`src/rtl/spike_rate_decoder.sv`:
```
// Spike-train read-out: counts spikes over a programmable window and tracks the
// most recent inter-spike interval; each closed window lands in a valid/ready output register.
module spike_rate_decoder #(
    parameter int CNT_W = 8,
    parameter int WIN_W = 8
) (
    input  logic             clk,
    input  logic             reset,
    input  logic             enable,
    input  logic             spike_in,
    input  logic [WIN_W-1:0] win_len,
    output logic [CNT_W-1:0] rate_out,
    output logic [CNT_W-1:0] isi_out,
    output logic             out_valid,
    input  logic             out_ready,
    output logic             overrun,
    output logic             busy
);

    typedef enum logic {S_IDLE, S_COUNT} state_t;

    localparam logic [CNT_W-1:0] C_MAX = '1;

    state_t           r_state;
    state_t           w_state_next;
    logic [WIN_W-1:0] r_win_len;
    logic [WIN_W-1:0] r_win_cnt;
    logic [CNT_W-1:0] r_spk_cnt;
    logic [CNT_W-1:0] r_isi_cnt;
    logic [CNT_W-1:0] r_isi_last;
    logic             r_seen;
    logic [CNT_W-1:0] r_rate;
    logic [CNT_W-1:0] r_isi_out;
    logic             r_valid;
    logic             r_overrun;

    logic             w_start;
    logic             w_sample;
    logic             w_close;
    logic             w_xfer;
    logic [CNT_W-1:0] w_spk_next;
    logic [CNT_W-1:0] w_isi_last_next;

    always_ff @(posedge clk) begin
        if (reset) r_state <= S_IDLE;
        else       r_state <= w_state_next;
    end

    always_comb begin
        w_state_next = r_state;
        case (r_state)
            S_IDLE:  if (enable)  w_state_next = S_COUNT;
            S_COUNT: if (!enable) w_state_next = S_IDLE;
            default: w_state_next = S_IDLE;
        endcase
    end

    // A stored length of 0 wraps L-1 to all-ones, giving a 2^WIN_W cycle window.
    assign w_start  = (r_state == S_IDLE) && enable;
    assign w_sample = (r_state == S_COUNT) && enable;
    assign w_close  = w_sample && (r_win_cnt == (r_win_len - WIN_W'(1)));
    assign w_xfer   = r_valid && out_ready;

    assign w_spk_next = (spike_in && (r_spk_cnt != C_MAX)) ? r_spk_cnt + CNT_W'(1) : r_spk_cnt;
    assign w_isi_last_next = (spike_in && r_seen)
                           ? ((r_isi_cnt == C_MAX) ? C_MAX : r_isi_cnt + CNT_W'(1))
                           : r_isi_last;

    always_ff @(posedge clk) begin
        if (reset) begin
            r_win_len  <= '0;
            r_win_cnt  <= '0;
            r_spk_cnt  <= '0;
            r_isi_cnt  <= '0;
            r_isi_last <= '0;
            r_seen     <= 1'b0;
            r_rate     <= '0;
            r_isi_out  <= '0;
            r_valid    <= 1'b0;
            r_overrun  <= 1'b0;
        end else begin
            if (w_start || w_close) begin
                r_win_len <= win_len;
                r_win_cnt <= '0;
                r_spk_cnt <= '0;
            end else if (w_sample) begin
                r_win_cnt <= r_win_cnt + WIN_W'(1);
                r_spk_cnt <= w_spk_next;
            end

            // ISI tracking only lives while sampling; leaving COUNT forgets the previous spike.
            if (w_sample) begin
                r_isi_last <= w_isi_last_next;
                if (spike_in) begin
                    r_isi_cnt <= '0;
                    r_seen    <= 1'b1;
                end else if (r_isi_cnt != C_MAX) begin
                    r_isi_cnt <= r_isi_cnt + CNT_W'(1);
                end
            end else begin
                r_isi_cnt <= '0;
                r_seen    <= 1'b0;
            end

            if (w_close) begin
                if (!r_valid || w_xfer) begin
                    r_rate    <= w_spk_next;
                    r_isi_out <= w_isi_last_next;
                    r_valid   <= 1'b1;
                end else begin
                    r_overrun <= 1'b1;
                end
            end else if (w_xfer) begin
                r_valid <= 1'b0;
            end
        end
    end

    assign rate_out  = r_rate;
    assign isi_out   = r_isi_out;
    assign out_valid = r_valid;
    assign overrun   = r_overrun;
    assign busy      = (r_state == S_COUNT);

endmodule
```
`config.mk`:
```
export PLATFORM = asap7
export DESIGN_NAME = spike_rate_decoder
export DESIGN_NICKNAME = d
export VERILOG_FILES = /design/src/rtl/spike_rate_decoder.sv
export SDC_FILE = /design/constraint.sdc
export NUM_CORES = 1
export LEC_CHECK = 0
export ABC_AREA = 1
export BUFFER_PORTS_ARGS = -buffer_cell BUFx2_ASAP7_75t_R
export CORE_UTILIZATION = 50
export CORNER = BC
export CTS_CLUSTER_DIAMETER = 25
export DETAILED_ROUTE_END_ITERATION = 7
export PLACE_DENSITY = 0.7
export SLEW_MARGIN = 20
export SYNTH_ARGS = -nofsm -noshare
export SYNTH_HDL_FRONTEND = slang
export SYNTH_SLANG_ARGS = --single-unit
```
`constraint.sdc`:
```
# times in ps, capacitances in fF
create_clock -name clk -period 320 [get_ports clk]
set_input_delay 0 -clock clk [delete_from_list [all_inputs] [get_ports clk]]
set_output_delay 0 -clock clk [all_outputs]
set_load 1 [all_outputs]
```
`asap7_excerpts/config.mk`:
```
# From asap7/config.mk (excerpt)
# A value set with ?= is a default, which the design's own settings replace.
export DONT_USE_CELLS          = *x1p*_ASAP7* *xp*_ASAP7*
export DONT_USE_CELLS          += SDF* ICG*
export MIN_ROUTING_LAYER       ?= M2
export MIN_CLK_ROUTING_LAYER   ?= M4
export MAX_ROUTING_LAYER       ?= M7
```
`asap7_excerpts/tech.lef`:
```
# From asap7/lef/asap7_tech_1x_201209.lef (excerpt)
LAYER M2
  TYPE ROUTING ;
  DIRECTION HORIZONTAL ;
  WIDTH 0.018 ;
  PITCH 0.045 0.036 ;
END M2
LAYER M3
  TYPE ROUTING ;
  DIRECTION VERTICAL ;
  PITCH 0.036 ;
  WIDTH 0.018 ;
END M3
LAYER M4
  TYPE ROUTING ;
  DIRECTION HORIZONTAL ;
  PITCH 0.048 ;
  WIDTH 0.024 ;
END M4
LAYER M5
  TYPE ROUTING ;
  DIRECTION VERTICAL ;
  PITCH 0.048 ;
  WIDTH 0.024 ;
END M5
LAYER M6
  TYPE ROUTING ;
  DIRECTION HORIZONTAL ;
  PITCH 0.064 ;
  WIDTH 0.032 ;
END M6
LAYER M7
  TYPE ROUTING ;
  DIRECTION VERTICAL ;
  PITCH 0.064 ;
  WIDTH 0.032 ;
  TYPE ROUTING ;
  DIRECTION VERTICAL ;
END M7
# From asap7/lef/asap7sc7p5t_28_R_1x_220121a.lef (excerpt)
SITE asap7sc7p5t
  CLASS CORE ;
  SIZE 0.054 BY 0.270 ;
END asap7sc7p5t
```
`asap7_excerpts/setRC.tcl`:
```
# From asap7/setRC.tcl (excerpt)
# Resistance in kohm and capacitance in fF, per um of wire. Final timing uses extracted values instead.
set_layer_rc -layer M2 -resistance 4.62311E-02 -capacitance 1.84542E-01
set_layer_rc -layer M3 -resistance 3.63251E-02 -capacitance 1.53955E-01
set_layer_rc -layer M4 -resistance 2.03083E-02 -capacitance 1.89434E-01
set_layer_rc -layer M5 -resistance 1.93005E-02 -capacitance 1.71593E-01
set_layer_rc -layer M6 -resistance 1.18619E-02 -capacitance 1.76146E-01
set_layer_rc -layer M7 -resistance 1.25311E-02 -capacitance 1.47030E-01
set_wire_rc -signal -resistance 3.23151E-02 -capacitance 1.73323E-01
set_wire_rc -clock -resistance 5.13971E-02 -capacitance 1.44549E-01
```
`asap7_excerpts/cells.lib`:
```
/* Parts of the Liberty data used for synthesis and timing (excerpt, values as in the source).
   Cells: for some kinds of gate, the type with the most instances after synthesis (run 1). It also
   covers part of the worst setup path after synthesis (run 1). Some of that path's arcs have their
   delay table, in full. The other tables are samples, cut to their first index points. Units and
   nominal conditions, the same in each file, are given once. Everything else is left out. */
/* asap7/lib/NLDM/asap7sc7p5t_AO_RVT_FF_nldm_211120.lib.gz */
library (asap7sc7p5t_AO_RVT_FF_nldm_211120) {
  delay_model : table_lookup;
  capacitive_load_unit (1,ff);
  leakage_power_unit : "1pW";
  time_unit : "1ps";
  voltage_unit : "1V";
  input_threshold_pct_fall : 50;
  input_threshold_pct_rise : 50;
  nom_temperature : 0;
  nom_voltage : 0.77;
  output_threshold_pct_fall : 50;
  output_threshold_pct_rise : 50;
  slew_lower_threshold_pct_fall : 10;
  slew_lower_threshold_pct_rise : 10;
  slew_upper_threshold_pct_fall : 90;
  slew_upper_threshold_pct_rise : 90;
  operating_conditions (PVT_0P77V_0C) {
    process : 1;
    temperature : 0;
    voltage : 0.77;
  }
  power_lut_template (power_template_7x7_x1) {
    variable_1 : input_transition_time;
    variable_2 : total_output_net_capacitance;
  }
  cell (AOI21x1_ASAP7_75t_R) {
    area : 0.11664;
    leakage_power () {
      value : 80.7926;
    }
    pin (Y) {
      direction : output;
      function : "(!A1 * !B) + (!A2 * !B)";
      internal_power () {
        related_pin : "B";
        when : "(!A1 * !A2)";
        rise_power (power_template_7x7_x1) {
          index_1 ("5, 10");
          index_2 ("0.36, 0.72");
          values ( \
            "0.3248, 0.329582", \
            "0.319334, 0.321987" \
          );
        }
      }
    }
    pin (A1) {
      direction : input;
      capacitance : 1.23979;
    }
    pin (A2) {
      direction : input;
      capacitance : 1.08977;
    }
    pin (B) {
      direction : input;
      capacitance : 1.24162;
    }
  }
}
/* asap7/lib/NLDM/asap7sc7p5t_INVBUF_RVT_FF_nldm_220122.lib.gz */
library (asap7sc7p5t_INVBUF_RVT_FF_nldm_211120) {
  cell (INVx1_ASAP7_75t_R) {
    area : 0.04374;
    leakage_power () {
      value : 32.6162;
    }
    pin (Y) {
      direction : output;
      function : "!A";
    }
    pin (A) {
      direction : input;
      capacitance : 0.683716;
    }
  }
}
/* asap7/lib/NLDM/asap7sc7p5t_OA_RVT_FF_nldm_211120.lib.gz */
library (asap7sc7p5t_OA_RVT_FF_nldm_211120) {
  cell (OAI21x1_ASAP7_75t_R) {
    area : 0.11664;
    leakage_power () {
      value : 91.5746;
    }
    pin (Y) {
      direction : output;
      function : "(!A1 * !A2) + (!B)";
    }
    pin (A1) {
      direction : input;
      capacitance : 1.23921;
    }
    pin (A2) {
      direction : input;
      capacitance : 1.07892;
    }
    pin (B) {
      direction : input;
      capacitance : 1.37889;
    }
  }
}
/* asap7/lib/NLDM/asap7sc7p5t_SIMPLE_RVT_FF_nldm_211120.lib.gz */
library (asap7sc7p5t_SIMPLE_RVT_FF_nldm_250407) {
  lu_table_template (delay_template_7x7) {
    variable_1 : input_net_transition;
    variable_2 : total_output_net_capacitance;
  }
  cell (NAND2x2_ASAP7_75t_R) {
    area : 0.1458;
    pin (Y) {
      direction : output;
      function : "(!A) + (!B)";
      timing () {
        related_pin : "B";
        timing_sense : negative_unate;
        timing_type : combinational;
        cell_rise (delay_template_7x7) {
          index_1 ("5, 10, 20, 40, 80, 160, 320");
          index_2 ("1.44, 2.88, 5.76, 11.52, 23.04, 46.08, 92.16");
          values ( \
            "6.34255, 8.44249, 12.4331, 20.1678, 35.4578, 65.9191, 126.773", \
            "7.92297, 10.0419, 14.0515, 21.8378, 37.182, 67.673, 128.519", \
            "10.1703, 12.9648, 17.418, 25.23, 40.6147, 71.1516, 132.055", \
            "13.4707, 17.103, 22.9483, 32.1045, 47.5638, 78.1597, 139.102", \
            "18.4065, 23.1983, 30.8732, 42.9056, 61.3501, 92.3147, 153.208", \
            "26.0384, 32.2279, 42.4121, 58.3301, 82.613, 119.963, 181.664", \
            "38.362, 46.5426, 59.8287, 80.7345, 113.105, 162.384, 237.035" \
          );
        }
      }
    }
    pin (A) {
      direction : input;
      capacitance : 2.09909;
    }
    pin (B) {
      direction : input;
      capacitance : 2.22176;
    }
  }
  cell (NOR2x1_ASAP7_75t_R) {
    area : 0.08748;
    cell_leakage_power : 45.8729;
    leakage_power () {
      value : 45.8729;
    }
    pin (Y) {
      direction : output;
      function : "(!A * !B)";
    }
    pin (A) {
      direction : input;
      capacitance : 1.08944;
    }
    pin (B) {
      direction : input;
      capacitance : 1.10419;
    }
  }
  cell (XOR2x2_ASAP7_75t_R) {
    area : 0.16038;
    pin (Y) {
      direction : output;
      function : "(A * !B) + (!A * B)";
      timing () {
        related_pin : "A";
        timing_sense : non_unate;
        timing_type : combinational;
        cell_rise (delay_template_7x7) {
          index_1 ("5, 10, 20, 40, 80, 160, 320");
          index_2 ("1.44, 2.88, 5.76, 11.52, 23.04, 46.08, 92.16");
          values ( \
            "23.4709, 26.0977, 30.5693, 38.6187, 54.0005, 84.4399, 145.205", \
            "24.9618, 27.5928, 32.0635, 40.1134, 55.4939, 85.9426, 146.701", \
            "27.5547, 30.1879, 34.6614, 42.7134, 58.1006, 88.5449, 149.304", \
            "31.3886, 34.001, 38.463, 46.5056, 61.9142, 92.3565, 153.093", \
            "37.0121, 39.6316, 44.0942, 52.1406, 67.5065, 97.9539, 158.701", \
            "45.4209, 48.0438, 52.5235, 60.5976, 75.9754, 106.402, 167.142", \
            "58.165, 60.816, 65.3113, 73.4073, 88.825, 119.302, 180.009" \
          );
        }
      }
    }
    pin (A) {
      direction : input;
      capacitance : 0.995826;
    }
    pin (B) {
      direction : input;
      capacitance : 1.08174;
    }
  }
}
/* asap7/lib/NLDM/asap7sc7p5t_SEQ_RVT_FF_nldm_220123.lib */
library (asap7sc7p5t_SEQ_RVT_FF_nldm_220123) {
  lu_table_template (delay_template_7x7) {
    variable_1 : input_net_transition;
    variable_2 : total_output_net_capacitance;
  }
  power_lut_template (passive_power_template_7x1) {
    variable_1 : input_transition_time;
  }
  cell (DFFHQNx1_ASAP7_75t_R) {
    area : 0.2916;
    leakage_power () {
      value : 150.698;
    }
    pin (QN) {
      direction : output;
      function : "IQN";
      timing () {
        related_pin : "CLK";
        timing_sense : non_unate;
        timing_type : rising_edge;
        cell_fall (delay_template_7x7) {
          index_1 ("5, 10, 20, 40, 80, 160, 320");
          index_2 ("0.72, 1.44, 2.88, 5.76, 11.52, 23.04, 46.08");
          values ( \
            "32.221, 35.789, 41.5655, 50.4255, 65.2031, 92.4605, 145.878", \
            "33.746, 37.3171, 43.095, 51.954, 66.7169, 93.9906, 147.409", \
            "36.461, 40.0331, 45.8049, 54.6668, 69.46, 96.7046, 150.123", \
            "40.3932, 43.9543, 49.7248, 58.5865, 73.3693, 100.627, 154.045", \
            "45.564, 49.1282, 54.8955, 63.7651, 78.5317, 105.809, 159.231", \
            "52.3004, 55.8437, 61.6145, 70.4879, 85.2735, 112.537, 165.966", \
            "60.604, 64.1543, 69.9242, 78.7897, 93.5819, 120.861, 174.31" \
          );
        }
      }
    }
    pin (CLK) {
      direction : input;
      capacitance : 0.52201;
      internal_power () {
        when : "(!D * !QN)";
        fall_power (passive_power_template_7x1) {
          index_1 ("5, 10, 20");
          values ( \
            "0.729938, 0.724046, 0.718802" \
          );
        }
      }
    }
    pin (D) {
      direction : input;
      capacitance : 0.62135;
    }
    ff (IQN,IQNN) {
      clocked_on : "CLK";
      next_state : "!D";
    }
  }
}
```
# The excerpt's cells in the synthesized netlist (run 1)
[synth_cells_by_type]
columns = ["cell", "n", "total_area_um2"]
rows = [
  ["DFFHQNx1", 60, 17.496],
  ["INVx1", 58, 2.537],
  ["AOI21x1", 36, 4.199],
  ["OAI21x1", 36, 4.199],
  ["NOR2x1", 34, 2.974],
  ["XOR2x2", 21, 3.368],
  ["NAND2x2", 2, 0.292],
  ["other types (21)", 157, 17.715],
  ["all cells", 404, 52.780],
]

# Slew, load and delay along the worst setup path after synthesis (run 1)
# Ideal clock, no wire load.
[synth_path_start]
path_type = "flip-flop to flip-flop"
launch_clock_arrival_ps = 0.0
[synth_path_arcs]
columns = ["cell", "arc", "edge_in_out", "input_slew_ps", "load_fF", "cell_delay_ps", "out_arrival_ps"]
rows = [
  ["DFFHQNx1", "CLK to QN", "rise to fall", 0.0, 5.38, 47.7, 47.7],
  ["NAND2x2", "A to Y", "fall to rise", 36.4, 6.20, 24.4, 72.2],
  ["NOR3x2", "A to Y", "rise to fall", 29.4, 4.73, 17.4, 89.5],
  ["XOR2x2", "A to Y", "fall to rise", 27.1, 1.84, 29.6, 119.2],
  ["XOR2x2", "A to Y", "rise to rise", 10.5, 2.04, 26.2, 145.4],
  ["NOR2x2", "A to Y", "rise to fall", 10.9, 2.22, 9.7, 155.0],
  ["NAND2x2", "B to Y", "fall to rise", 10.9, 3.28, 10.9, 165.9],
  ["OAI21x1", "A1 to Y", "rise to fall", 15.8, 10.85, 28.4, 194.3],
  ["NOR2x2", "B to Y", "fall to rise", 63.6, 4.75, 22.3, 216.6],
  ["BUFx6f", "A to Y", "rise to rise", 29.4, 11.28, 21.5, 238.1],
  ["AND2x4", "A to Y", "rise to rise", 15.2, 0.62, 14.0, 252.1],
]
[synth_capture]
arrival_time_ps = 252.1
t_required_ps = 305.1
path_slack_ps = 53.0

==> summary.txt, run 1 <==
Die
  • Core area: 102.0 µm²
  • Chip Height: between 10 and 15 µm
  • IO Count: 32
  • Die ar.: between 150 and 200 µm²
  • Rows: 37
  • Initial Util: approximately half
  • Die width: 12.27 µm

Cells and area
  • Multi-input gate area: 31.27 µm²
  • Non-Filler Instances: 558
  • Syn-to-layout area delta: 15.30%
  • ANT cells: 0
  • Total Nets Final: 493
  • Layout filler cell count: 545
  • Fin area: 60.86 µm²
  • Share of layout cells above drive strength 1: 37.40%
  • Reg area: about 17 µm²

Clocking
  • Clock buffer count from CTS: 9
  • Worst-path clk slew: 22 ps
  • Max Root-Sink Buffers: 2
  • CTS tree: built
  • Root Buffer: BUFx2
  • Clock insertion delay at the later pin of the skew report: between 40 and 50 ps
  • CTS Sinks: 60
  • H-tree depth: 3

Timing
  • Setup TNS: 0 ps
  • Final WS setup: 24.25 ps
  • Max-slew violation count: 0
  • Fin crit share: 92.42%
  • Slew headroom: a little over 50%
  • Slew @ Worst Pin: 154.2 ps
  • Final Hold Vio Count: 0
  • Fmax: 3381 MHz
  • Final min period: 295.7 ps
  • Setup Skew: approximately 4.3 ps
  • # setup viols final: 0
  • RSZ-0062 raised after global routing: no

Routing
  • DRT iter0 DRCs: 80
  • WL final: 883 µm
  • DR WL M3: 450 µm
  • M2 Routed Length: 356 µm
  • Wirelength per Cell: 1.582 µm
  • M4 WL: 53 µm
  • Vias: 3395
  • ANT nets after route: 0
  • Vias/cell: 6.084
  • Drt first pass iters: 3
  • DRC violations left: 0

Power
  • PwrDens: ~9400 nW/µm²
  • LEAKAGE: between 30 and 40 nW
  • Max VDD drop: 4.063 mV

Logic synthesis
  • Post-synth top flop: DFFHQNx1
  • Async S/R FF share, synth: 0%
  • Mapped Cells: around 400
  • Area leader, netlist: DFFHQNx1
  • Count leader, synth: DFFHQNx1
  • Share of the synthesized area in the top cell type: between 30% and 40%
  • Register area share after synthesis: between 30% and 40%
  • Commonest cells post-synth: DFFHQNx1 (60), INVx1 (58), AOI21x1 (36), OAI21x1 (36), NOR2x1 (34)
  • Ranking of synthesized cells by area: DFFHQNx1 (33%), AOI21x1 (8.0%), OAI21x1 (8.0%)
  • Post-Syn Area per Cell: 0.1306 µm²
  • Cell Area, Synth: 52.78 µm²
  • YS warnings: 1
  • Yosys reg bits: 60
  • Syn nets: 417
  • Netlist cell types: 28

Critical path
  • Crit path launch type: flip-flop
  • Worst path arrival time: 336 ps
  • Required time of the critical path: 360 ps
  • Reg2reg end: r_win_len[1]$_SDFFE_PP0P_
  • Critical Path Sink Type: flip-flop
  • Critical path class: flip-flop to flip-flop
  • CP max FO: 18
  • RR Startpoint: r_win_len[1]$_SDFFE_PP0P_
  • Critical Path End: r_win_len[1]$_SDFFE_PP0P_
  • Worst setup path start: r_win_len[1]$_SDFFE_PP0P_
  • R2R depth: 12
  • R2r setup slk: roughly 24 ps

Placed design
  • Port Buffers: 31
  • Dpl cells: 500
  • Dpl hpwl: 630.7 µm
  • Area after DPL: between 50 and 60 µm²
  • Gpl congestion: roughly 0.51
  • Placement Setup Slack: 48.71 ps

Global routing
  • Overflow left after global routing: 0
  • Total Routing Usage GR: 7.763%
  • Vias in the first global route: 3421
  • First-pass GRT wire length: between 1.5 and 2 mm
  • Largest net degree at the start of global routing: 20

Min path
  • Hold Startpoint: reset
  • Hold Path Class: primary input to flip-flop

Status
  • Status: finished clean

Job
  • Max Cap Viol: 0
[what timing repair did]
item | 4_1_cts | 5_1_grt
hold buffers | 43 | 0
setup buffers | 0 | 0
endpoints found under the hold margin | 30 | 0
gates resized for setup | 0 | 0
[worst max-delay path, stage by stage (launching register included)]
cell	delay, ps
DFFHQNx1	61
NAND3x1	33
NOR3x1	21
NAND3x1	23
XNOR2x2	32
INVx1	9
NOR2x1	10
NAND2x1	12
BUFx3	32
AOI21x1	11
BUFx2	18
NOR2x1	7
BUFx2	13
[area by class of cell]
cell class,instances,share of cell area (%)
Multi-Input combinational cell,268,51.39
Clock buffer,12,1.653
Inverter,61,4.528
Tap cell,74,3.546
Sequential cell,60,28.75
Clock inverter,3,0.4073
Timing Repair Buffer,80,9.727
[cells by family (layout without fill, tap and decap cells)]
group / after synthesis / in the layout / share of synthesized area, %
and+or+nand+nor: 137 / 137 / 28.76
AOI/OAI and AO/OA: 103 / 103 / 21.96
buffers and inverters: 76 / 156 / 7.597
xor gates and xnor gates: 28 / 28 / 8.536
DFF: 60 / 60 / 33.15
[how the worst min path moves through the flow]
stage | endpoint | slack [ps] | cells past startpoint
floorplan | busy$_SDFF_PP0_ | 0.6 | 2
global placement | r_win_len[4]$_SDFFE_PP0P_ | 15 | 3
detailed placement | r_win_len[2]$_SDFFE_PP0P_ | 15 | 3
CTS | overrun$_SDFFE_PP0P_ | 1 | 5
global route | overrun$_SDFFE_PP0P_ | 1 | 5
finish | overrun$_SDFFE_PP0P_ | 3 | 5
[per-layer routing]
| layer | part of all wire [%] | GRT usage [%] | vias up |
|---|---|---|---|
| M1 | - | - | 1435 |
| M2 | 40 | 16.34 | 1820 |
| M3 | 51 | 16.25 | 108 |
| M4 | 6.0 | 3.058 | 32 |
| M5 | 2.6 | 2.117 | 0 |
| M6 | 0 | 0 | 0 |
| M7 | 0 | 0 | - |
[power by group]
part           switching, mW  internal (mW)
registers            0.00718          0.287
logic                 0.0552         0.0451
clock network          0.112         0.0656
total                  0.174          0.398
[registers in the layout, summed over array words and instances (netlist names)]
register and count:
r_isi_last 8, r_seen 1, overrun 1, r_spk_cnt 8, rate_out 8, r_win_len 8, busy 1, r_isi_cnt 8
out_valid 1, isi_out 8, r_win_cnt 8
[layout by cell type, fill, tap and decap left out]
| cell | Yosys | final |
|---|---|---|
| BUFx3 | 1 | 6 |
| INVx5 | 0 | 1 |
| AOI211x1 | 1 | 1 |
| AO21x1 | 12 | 12 |
| BUFx4f | 0 | 3 |
| NOR2x2 | 5 | 5 |
| OA21x2 | 9 | 9 |
| NOR2x1 | 34 | 34 |
| AND2x4 | 10 | 10 |
| INVx1 | 58 | 58 |
| XOR2x1 | 1 | 1 |
| AND3x1 | 3 | 3 |
| DFFHQNx1 | 60 | 60 |
| AOI21x1 | 36 | 36 |
| AND2x2 | 20 | 20 |
| INVx2 | 1 | 1 |
| XNOR2x2 | 6 | 6 |
| OAI21x1 | 36 | 36 |
| OA211x2 | 9 | 9 |
| OR4x1 | 2 | 2 |
| INVx4 | 1 | 1 |
| NAND3x1 | 25 | 25 |
| BUFx2 | 12 | 83 |
| NOR3x2 | 1 | 1 |
| INVx3 | 1 | 3 |
| NAND2x1 | 33 | 33 |
| NOR3x1 | 2 | 2 |
| NAND2x2 | 2 | 2 |
| XOR2x2 | 21 | 21 |
[stage by stage]
stage	hold slack, ps	power [mW]	util (%)
floorplan	0.6141	0.3846	-
global placement	15.10	0.3935	55.38
detailed placement	15.20	0.3942	55.38
CTS	1.237	0.5747	59.69
global route	1.279	0.5892	59.69
finish	2.884	0.5724	59.69
Note: power is estimated with default switching activity, not from simulation.
==> run 2: changes to the inputs <==
--- a/config.mk
+++ b/config.mk
@@ -5,12 +5,13 @@
 export SDC_FILE = /design/constraint.sdc
 export NUM_CORES = 1
 export LEC_CHECK = 0
-export ABC_AREA = 1
 export BUFFER_PORTS_ARGS = -buffer_cell BUFx2_ASAP7_75t_R
+export CORE_MARGIN = 1
 export CORE_UTILIZATION = 50
 export CORNER = BC
 export CTS_CLUSTER_DIAMETER = 25
 export DETAILED_ROUTE_END_ITERATION = 7
+export MAX_ROUTING_LAYER = M5
 export PLACE_DENSITY = 0.7
 export SLEW_MARGIN = 20
 export SYNTH_ARGS = -nofsm -noshare
==> run 2 against run 1 <==
Compared with the run above:
- sequential share of layout area rose by 1.9 points
- synthesized cell count decreased by 12%
- combinational power decreased by 11%
- critical path type unchanged
- largest power group unchanged
==> summary.txt, run 2 <==
Logic synthesis
  • Share of the synthesized area in the top cell type: 35.20% (+2.1 points)
  • Post-synth top flop: DFFHQNx1
  • Register area share after synthesis: 35.20% (+2.1 points)
  • Mapped Cells: 357 (-12%)
  • Commonest cells post-synth: DFFHQNx1 (60), INVx1 (43), AND2x2 (22)
  • Async S/R FF share, synth: 0% (unchanged)
  • YS warnings: 1 (unchanged)
  • Netlist cell types: 36 (+29%)
  • Post-Syn Area per Cell: 0.1392 µm² (+6.6%)
  • Area leader, netlist: DFFHQNx1
  • Yosys reg bits: 60 (unchanged)
  • Syn nets: 370 (-11%)
  • Count leader, synth: DFFHQNx1
  • Ranking of synthesized cells by area: DFFHQNx1 (35%), AND2x2 (3.9%), INVx1 (3.8%)
  • Cell Area, Synth: 49.70 µm² (-5.8%)

Cells and area
  • Layout filler cell count: 513 (-5.9%)
  • Total Nets Final: 437 (-11%)
  • ANT cells: 0 (unchanged)
  • Commonest non-fill, non-tap cell in the layout: BUFx2
  • Commonest cells after routing, fill and taps aside: BUFx2 (80), DFFHQNx1 (60), INVx1 (43)
  • Fin area: 57.12 µm² (-6.1%)
  • Syn-to-layout area delta: 14.93%
  • Share of layout cells above drive strength 1: 42.99% (+5.6 points)

Routing
  • DRT iter0 DRCs: 70 (-13%)
  • Vias: 3335 (-1.8%)
  • Drt first pass iters: 4 (+1)
  • ANT nets after route: 0 (unchanged)
  • WL final: 869 µm (-1.6%)
  • Wirelength per Cell: 1.738 µm (+9.8%)
  • DRC violations left: 0 (unchanged)
  • Vias/cell: 6.670 (+9.6%)

Critical path
  • Worst path arrival time: 323 ps (-13 ps)
  • CP top delay family: simple AND/OR/NAND/NOR gates
  • Critical path class: flip-flop to flip-flop
  • Worst path slowest cell: NAND2x1
  • Largest stage delay, worst path: 61 ps (about the same)
  • Crit path launch type: flip-flop
  • Cell-by-cell trace of the critical path: AND4x2 > AO211x2 > AND2x2 > AOI22x1 > NAND2x1 > AOI221x1 > BUFx2
  • CP max FO: 17 (-1)
  • Required time of the critical path: 367 ps (+6 ps)
  • Critical Path Sink Type: flip-flop
  • CP Buf/Inv Count: 1 (-3)

Die
  • Die ar.: 143.3 µm² (-4.9%)
  • Core area: 96.58 µm² (-5.3%)
  • IO Count: 32 (unchanged)
  • Initial Util: 51.46% (-0.30 points)
  • Rows: 36 (-2.7%)
  • Chip Height: 11.97 µm (-2.5%)
  • Die width: 11.97 µm (-2.5%)

Timing
  • # setup viols final: 0 (unchanged)
  • Setup TNS: 0 ps (unchanged)
  • Max-slew violation count: 0 (unchanged)
  • Slew @ Worst Pin: 112.5 ps (-41.68 ps)
  • Setup Skew: 4.249 ps (-0.01426 ps)
  • Final min period: 276.4 ps (-19.33 ps)
  • Final Hold Vio Count: 0 (unchanged)
  • Slew headroom: 64.83% (+13 points)
  • Fin crit share: 86.38% (-6.0 points)
  • Fmax: 3618 MHz (+7.0%)
  • RSZ-0062 raised after global routing: no

Global routing
  • Overflow left after global routing: 0 (unchanged)
  • Largest net degree at the start of global routing: 27 (+35%)
  • Total Routing Usage GR: 9.793% (+2.0 points)
  • First-pass GRT wire length: 1.430 mm (-5.1%)
  • Vias in the first global route: 3169 (-7.4%)

Clocking
  • CTS Sinks: 60 (unchanged)
  • CTS Hold Bufs: 40 (-7.0%)
  • H-tree depth: 3 (unchanged)
  • CTS tree: built
  • Clock insertion delay at the later pin of the skew report: 46 ps (about the same)
  • Clock buffer count from CTS: 9 (unchanged)
  • Post-CTS setup buffers: 0 (unchanged)
  • Post-CTS Resized: 0 (unchanged)
  • Worst-path clk slew: 25 ps (+3 ps)
  • Root Buffer: BUFx2
  • Max Root-Sink Buffers: 2 (unchanged)

Power
  • Sequential power share: 50.7% (-0.7 points)
  • Max VDD drop: 3.540 mV (-13%)
  • Gate power share: 15.2% (-2.3 points)
  • Sw Pwr: 0.1620 mW (-7.2%)
  • Internal: 0.4199 mW (+5.5%)
  • Clk network pwr share: 34.1% (+3.1 points)
  • PwrDens: 10190 nW/µm² (+8.3%)
  • LEAKAGE: 34.58 nW (-10%)
  • Switching fraction of total power: 27.84% (-2.6 points)

Placed design
  • Dpl hpwl: 624.4 µm (-1.0%)
  • Area after DPL: 52.75 µm² (-6.6%)
  • Port Buffers: 31 (unchanged)
  • Gpl congestion: 0.5620 (+9.4%)

Min path
  • Hold Path Class: primary input to flip-flop

Status
  • Status: finished clean

Job
  • Max Cap Viol: 0 (unchanged)
[run 2: cell types whose count changed in the layout (fill, tap and decap cells not counted), sizes merged, moves of 9 or more]
cell,delta
NOR2,-30
OAI21,-25
NAND3,-23
AOI21,-22
INV,-18
NAND2,-15
OR3,+15
XOR2,-15
AND3,+14
OR4,+12
AOI211,+9
[run 2: per-stage QoR]
stage / instances / power, mW / hold slack (ps) / setup WS [ps] / utilization, %
after floorplan: 357 / 0.3781 / 3.612 / 76.72 / -
after global placement: 445 / 0.3826 / 19.01 / 60.73 / 54.62
after detailed placement: 445 / 0.3836 / 19.51 / 55.32 / 54.62
after CTS: 500 / 0.5833 / 3.759 / 46.72 / 59.15
after global routing: 500 / 0.5976 / 3.113 / 34.98 / 59.15
final: 500 / 0.5819 / 3.661 / 43.58 / 59.15
[run 2: layer usage]
| layer | track usage (%) | routed length [µm] | vias to the layer above |
|---|---|---|---|
| M7 | - | 0 | - |
| M6 | - | 0 | 0 |
| M5 | 2.116 | 24 | 0 |
| M4 | 2.348 | 42 | 27 |
| M3 | 14.88 | 425 | 110 |
| M2 | 17.28 | 376 | 1814 |
| M1 | - | - | 1384 |
[run 2: cells by family after synthesis]
kind of cell / after synthesis / share of synthesized area [%]
and+or+nand+nor: 125 / 25.43
buffers and inverters: 63 / 7.304
xor gates and xnor gates: 18 / 5.808
DFF: 60 / 35.20
AOI/OAI and AO/OA: 91 / 26.25
[run 2: cell type report]
type                    instances  area [µm²]  share of cell area (%)
repair buffers                 76       5.613                   9.826
multi-input cells             234       28.58                   50.03
clock inverters                 3      0.2187                  0.3828
flip-flops and latches         60       17.50                   30.63
clock buffers                  12       1.239                   2.169
inverters                      43       1.881                   3.292
well taps                      72       2.100                   3.675
[run 2: final timing paths]
kind              depth (start not counted)                       from                         to  slack (ps)
hold reg to reg                           1    isi_out[6]$_SDFFE_PP0P_    isi_out[6]$_SDFFE_PP0P_          42
setup reg to reg                          7  r_win_len[2]$_SDFFE_PP0P_  r_win_len[6]$_SDFFE_PP0P_          44
hold / removal                            4                      reset   rate_out[1]$_SDFFE_PP0P_           4
setup / recovery                          7  r_win_len[2]$_SDFFE_PP0P_  r_win_len[6]$_SDFFE_PP0P_          44
[run 2: power groups by stage]
stage / logic [mW] / clock network, mW / registers [mW]
3_5_place_dp: 0.0773 / 0 / 0.306
5_1_grt: 0.0927 / 0.209 / 0.295
6_report: 0.0886 / 0.198 / 0.295
4_1_cts: 0.0886 / 0.200 / 0.295
3_3_place_gp: 0.0765 / 0 / 0.306
2_1_floorplan: 0.0732 / 0 / 0.305
[run 2: tightest hold or removal path, cell delays in order]
cell and delay, ps:
BUFx2 10, BUFx2 12, BUFx3 29, AOI21x1 10
==> run 3: changes to the inputs <==
--- a/config.mk
+++ b/config.mk
@@ -12,7 +12,7 @@
 export CTS_CLUSTER_DIAMETER = 25
 export DETAILED_ROUTE_END_ITERATION = 7
 export MAX_ROUTING_LAYER = M5
-export PLACE_DENSITY = 0.7
+export PLACE_DENSITY = 0.73
 export SLEW_MARGIN = 20
 export SYNTH_ARGS = -nofsm -noshare
 export SYNTH_HDL_FRONTEND = slang
==> constraint.sdc (replaced) <==
# times in ps, capacitances in fF
create_clock -name clk -period 220 [get_ports clk]
set_input_delay 0 -clock clk [delete_from_list [all_inputs] [get_ports clk]]
set_output_delay 0 -clock clk [all_outputs]
set_load 1 [all_outputs]
==> run 3 against run 2 <==
Compared with the run above:
- the flow now finishes with violations (negative setup slack)
- largest power group unchanged
- critical path depth increased by 1
- fmax increased by 24%
- sequential power increased by 44%
- critical path type unchanged
==> summary.txt, run 3 (synthesized netlist as in run 2, its figures left out) <==
Placed design
  • Gpl congestion: 0.5658 (+0.68%)
  • Area after DPL: 56.38 µm² (+6.9%)
  • Port Buffers: 31 (unchanged)
  • Dpl hpwl: 676.5 µm (+8.3%)

Timing
  • Max-slew violation count: 0 (unchanged)
  • Fmax: 4480 MHz (+24%)
  • RSZ-0062 raised after global routing: yes
  • Fin crit share: 101.5% (+15 points)
  • Final WS setup: -3.216 ps (-46.79 ps)
  • # setup viols final: 21 (+21)
  • Slew headroom: 70.35% (+5.5 points)
  • Final Hold Vio Count: 0 (unchanged)
  • Slew @ Worst Pin: 94.87 ps (-17.66 ps)
  • Final min period: 223.2 ps (-53.21 ps)
  • Setup Skew: 4.141 ps (-0.1082 ps)

Cells and area
  • ANT cells: 0 (unchanged)
  • Reg area: 17.51 µm² (about the same)
  • Fin area: 61.06 µm² (+6.9%)
  • Commonest non-fill, non-tap cell in the layout: BUFx2
  • Total Nets Final: 469 (+7.3%)
  • Post-Route Utilization: 63.22% (+4.1 points)
  • Syn-to-layout area delta: 22.85%
  • Layout filler cell count: 486 (-5.3%)
  • Share of layout cells above drive strength 1: 47.72% (+4.7 points)
  • Multi-input gate area: 28.77 µm² (+0.66%)
  • Commonest cells after routing, fill and taps aside: BUFx2 (73), DFFHQNx1 (59), INVx1 (43)

Die
  • Initial Util: 51.46% (unchanged)
  • Die width: 11.97 µm (unchanged)
  • IO Count: 32 (unchanged)
  • Rows: 36 (unchanged)
  • Core area: 96.58 µm² (unchanged)
  • Die ar.: 143.3 µm² (unchanged)
  • Chip Height: 11.97 µm (unchanged)

Clocking
  • Clock buffer count from CTS: 9 (unchanged)
  • CTS Sinks: 60 (unchanged)
  • CTS tree: built
  • Max Root-Sink Buffers: 2 (unchanged)
  • H-tree depth: 3 (unchanged)
  • Worst-path clk slew: 23 ps (-2 ps)
  • Clock insertion delay at the later pin of the skew report: 46 ps (about the same)
  • Root Buffer: BUFx2

Global routing
  • Largest net degree at the start of global routing: 26 (-3.7%)
  • First-pass GRT wire length: 1.578 mm (+10%)
  • Overflow left after global routing: 0 (unchanged)
  • Vias in the first global route: 3428 (+8.2%)
  • Total Routing Usage GR: 10.68% (+0.89 points)

Critical path
  • Crit path launch type: flip-flop
  • CP max FO: 8 (-9)
  • Largest stage delay, worst path: 43 ps (-18 ps)
  • Required time of the critical path: 258 ps (-109 ps)
  • Worst path slowest cell: DFFHQNx1
  • Worst path arrival time: 261 ps (-62 ps)
  • Cell-by-cell trace of the critical path: BUFx3 > XNOR2x2 > NAND3x1 > AND3x2 > AO211x2 > OA211x2 > BUFx6f > AND3x4
  • Critical Path Sink Type: flip-flop
  • Critical path class: flip-flop to flip-flop

Power
  • Clk network pwr share: 35.6% (+1.5 points)
  • Internal: 0.6631 mW (+58%)
  • Sw Pwr: 0.2387 mW (+47%)
  • LEAKAGE: 40.42 nW (+17%)
  • Sequential power share: 47.2% (-3.5 points)
  • Max VDD drop: 5.263 mV (+49%)
  • PwrDens: 14770 nW/µm² (+45%)
  • Gate power share: 17.2% (+2.0 points)
  • Switching fraction of total power: 26.47% (-1.4 points)

Min path
  • Hold Path Class: primary input to flip-flop

Status
  • Status: finished, violations left
  • Violated checks: negative setup slack

Routing
  • Vias/cell: 6.471 (-3.0%)
  • ANT nets after route: 0 (unchanged)
  • Wirelength per Cell: 1.713 µm (-1.4%)
  • WL final: 913 µm (+5.1%)
  • Drt first pass iters: 3 (-1)
  • DRT iter0 DRCs: 63 (-10%)
  • Vias: 3449 (+3.4%)
  • DRC violations left: 0 (unchanged)

Job
  • Max Cap Viol: 0 (unchanged)
## run 3: path summary, 6_finish.rpt
path / from / endpoint / slack [ps] / cells past startpoint
min reg2reg: rate_out[7]$_SDFFE_PP0P_ / rate_out[7]$_SDFFE_PP0P_ / 41 / 1
max: r_win_len[3]$_SDFFE_PP0P_ / r_win_cnt[3]$_SDFFE_PP0P_ / -3 / 8
max reg2reg: r_win_len[3]$_SDFFE_PP0P_ / r_win_cnt[3]$_SDFFE_PP0P_ / -3 / 8
min: win_len[1] / r_win_len[1]$_SDFFE_PP0P_ / 4 / 6
## run 3: final cells by class
cell class,count,area share [%]
multi-input cells,234,47.11
repair buffers,108,14.92
clock inverters,2,0.2388
clock buffers,14,2.531
well taps,72,3.438
inverters,43,3.080
flip-flops and latches,60,28.68
## run 3: per-stage QoR
stage                     setup TNS, ps  worst slack [ps]  std cells  hold WS, ps  power [mW]
after global placement           -58.40            -5.874        481        19.23      0.5803
after detailed placement         -114.0            -7.709        481        19.48      0.5818
after CTS                        -5.494            -2.486        532        2.304      0.9045
final                            -32.75            -3.216        533        4.321      0.9018
after global routing             -193.5            -7.654        533        1.122      0.9263
after floorplan                  -353.4            -20.65        357        3.612      0.5553
## run 3: timing repair
action	4_1_cts	5_1_grt
pin swaps	4	3
endpoints found under the setup margin	28	36
cloned	0	1
hold endpoints to repair	35	0
hold buffers	31	0
resized for setup	2	1
setup buffers	4	0
## run 3: worst max-delay path, delay by kind of cell (launching register included)
| family | cells | cell delay (ps) |
|---|---|---|
| simple gates | 3 | 56 |
| compound gates | 2 | 50 |
| flops | 1 | 43 |
| buf+inv | 2 | 36 |
| xor+xnor | 1 | 28 |
## run 3: routing by layer
metal	part of all wire (%)	routed length (µm)	track usage, %	up-vias
M1	-	-	-	1449
M2	40	364	18.02	1856
M3	52	475	17.03	114
M4	5.7	52	2.457	30
M5	2.2	20	2.257	0
M6	0	0	-	0
M7	0	0	-	-
## run 3: power by group through the flow
| stage | Clock, mW | Sequential [mW] | Combinational (mW) |
|---|---|---|---|
| floorplan | 0 | 0.444 | 0.112 |
| global placement | 0 | 0.442 | 0.138 |
| detailed placement | 0 | 0.442 | 0.140 |
| CTS | 0.324 | 0.425 | 0.155 |
| global route | 0.338 | 0.426 | 0.163 |
| finish | 0.321 | 0.425 | 0.156 |
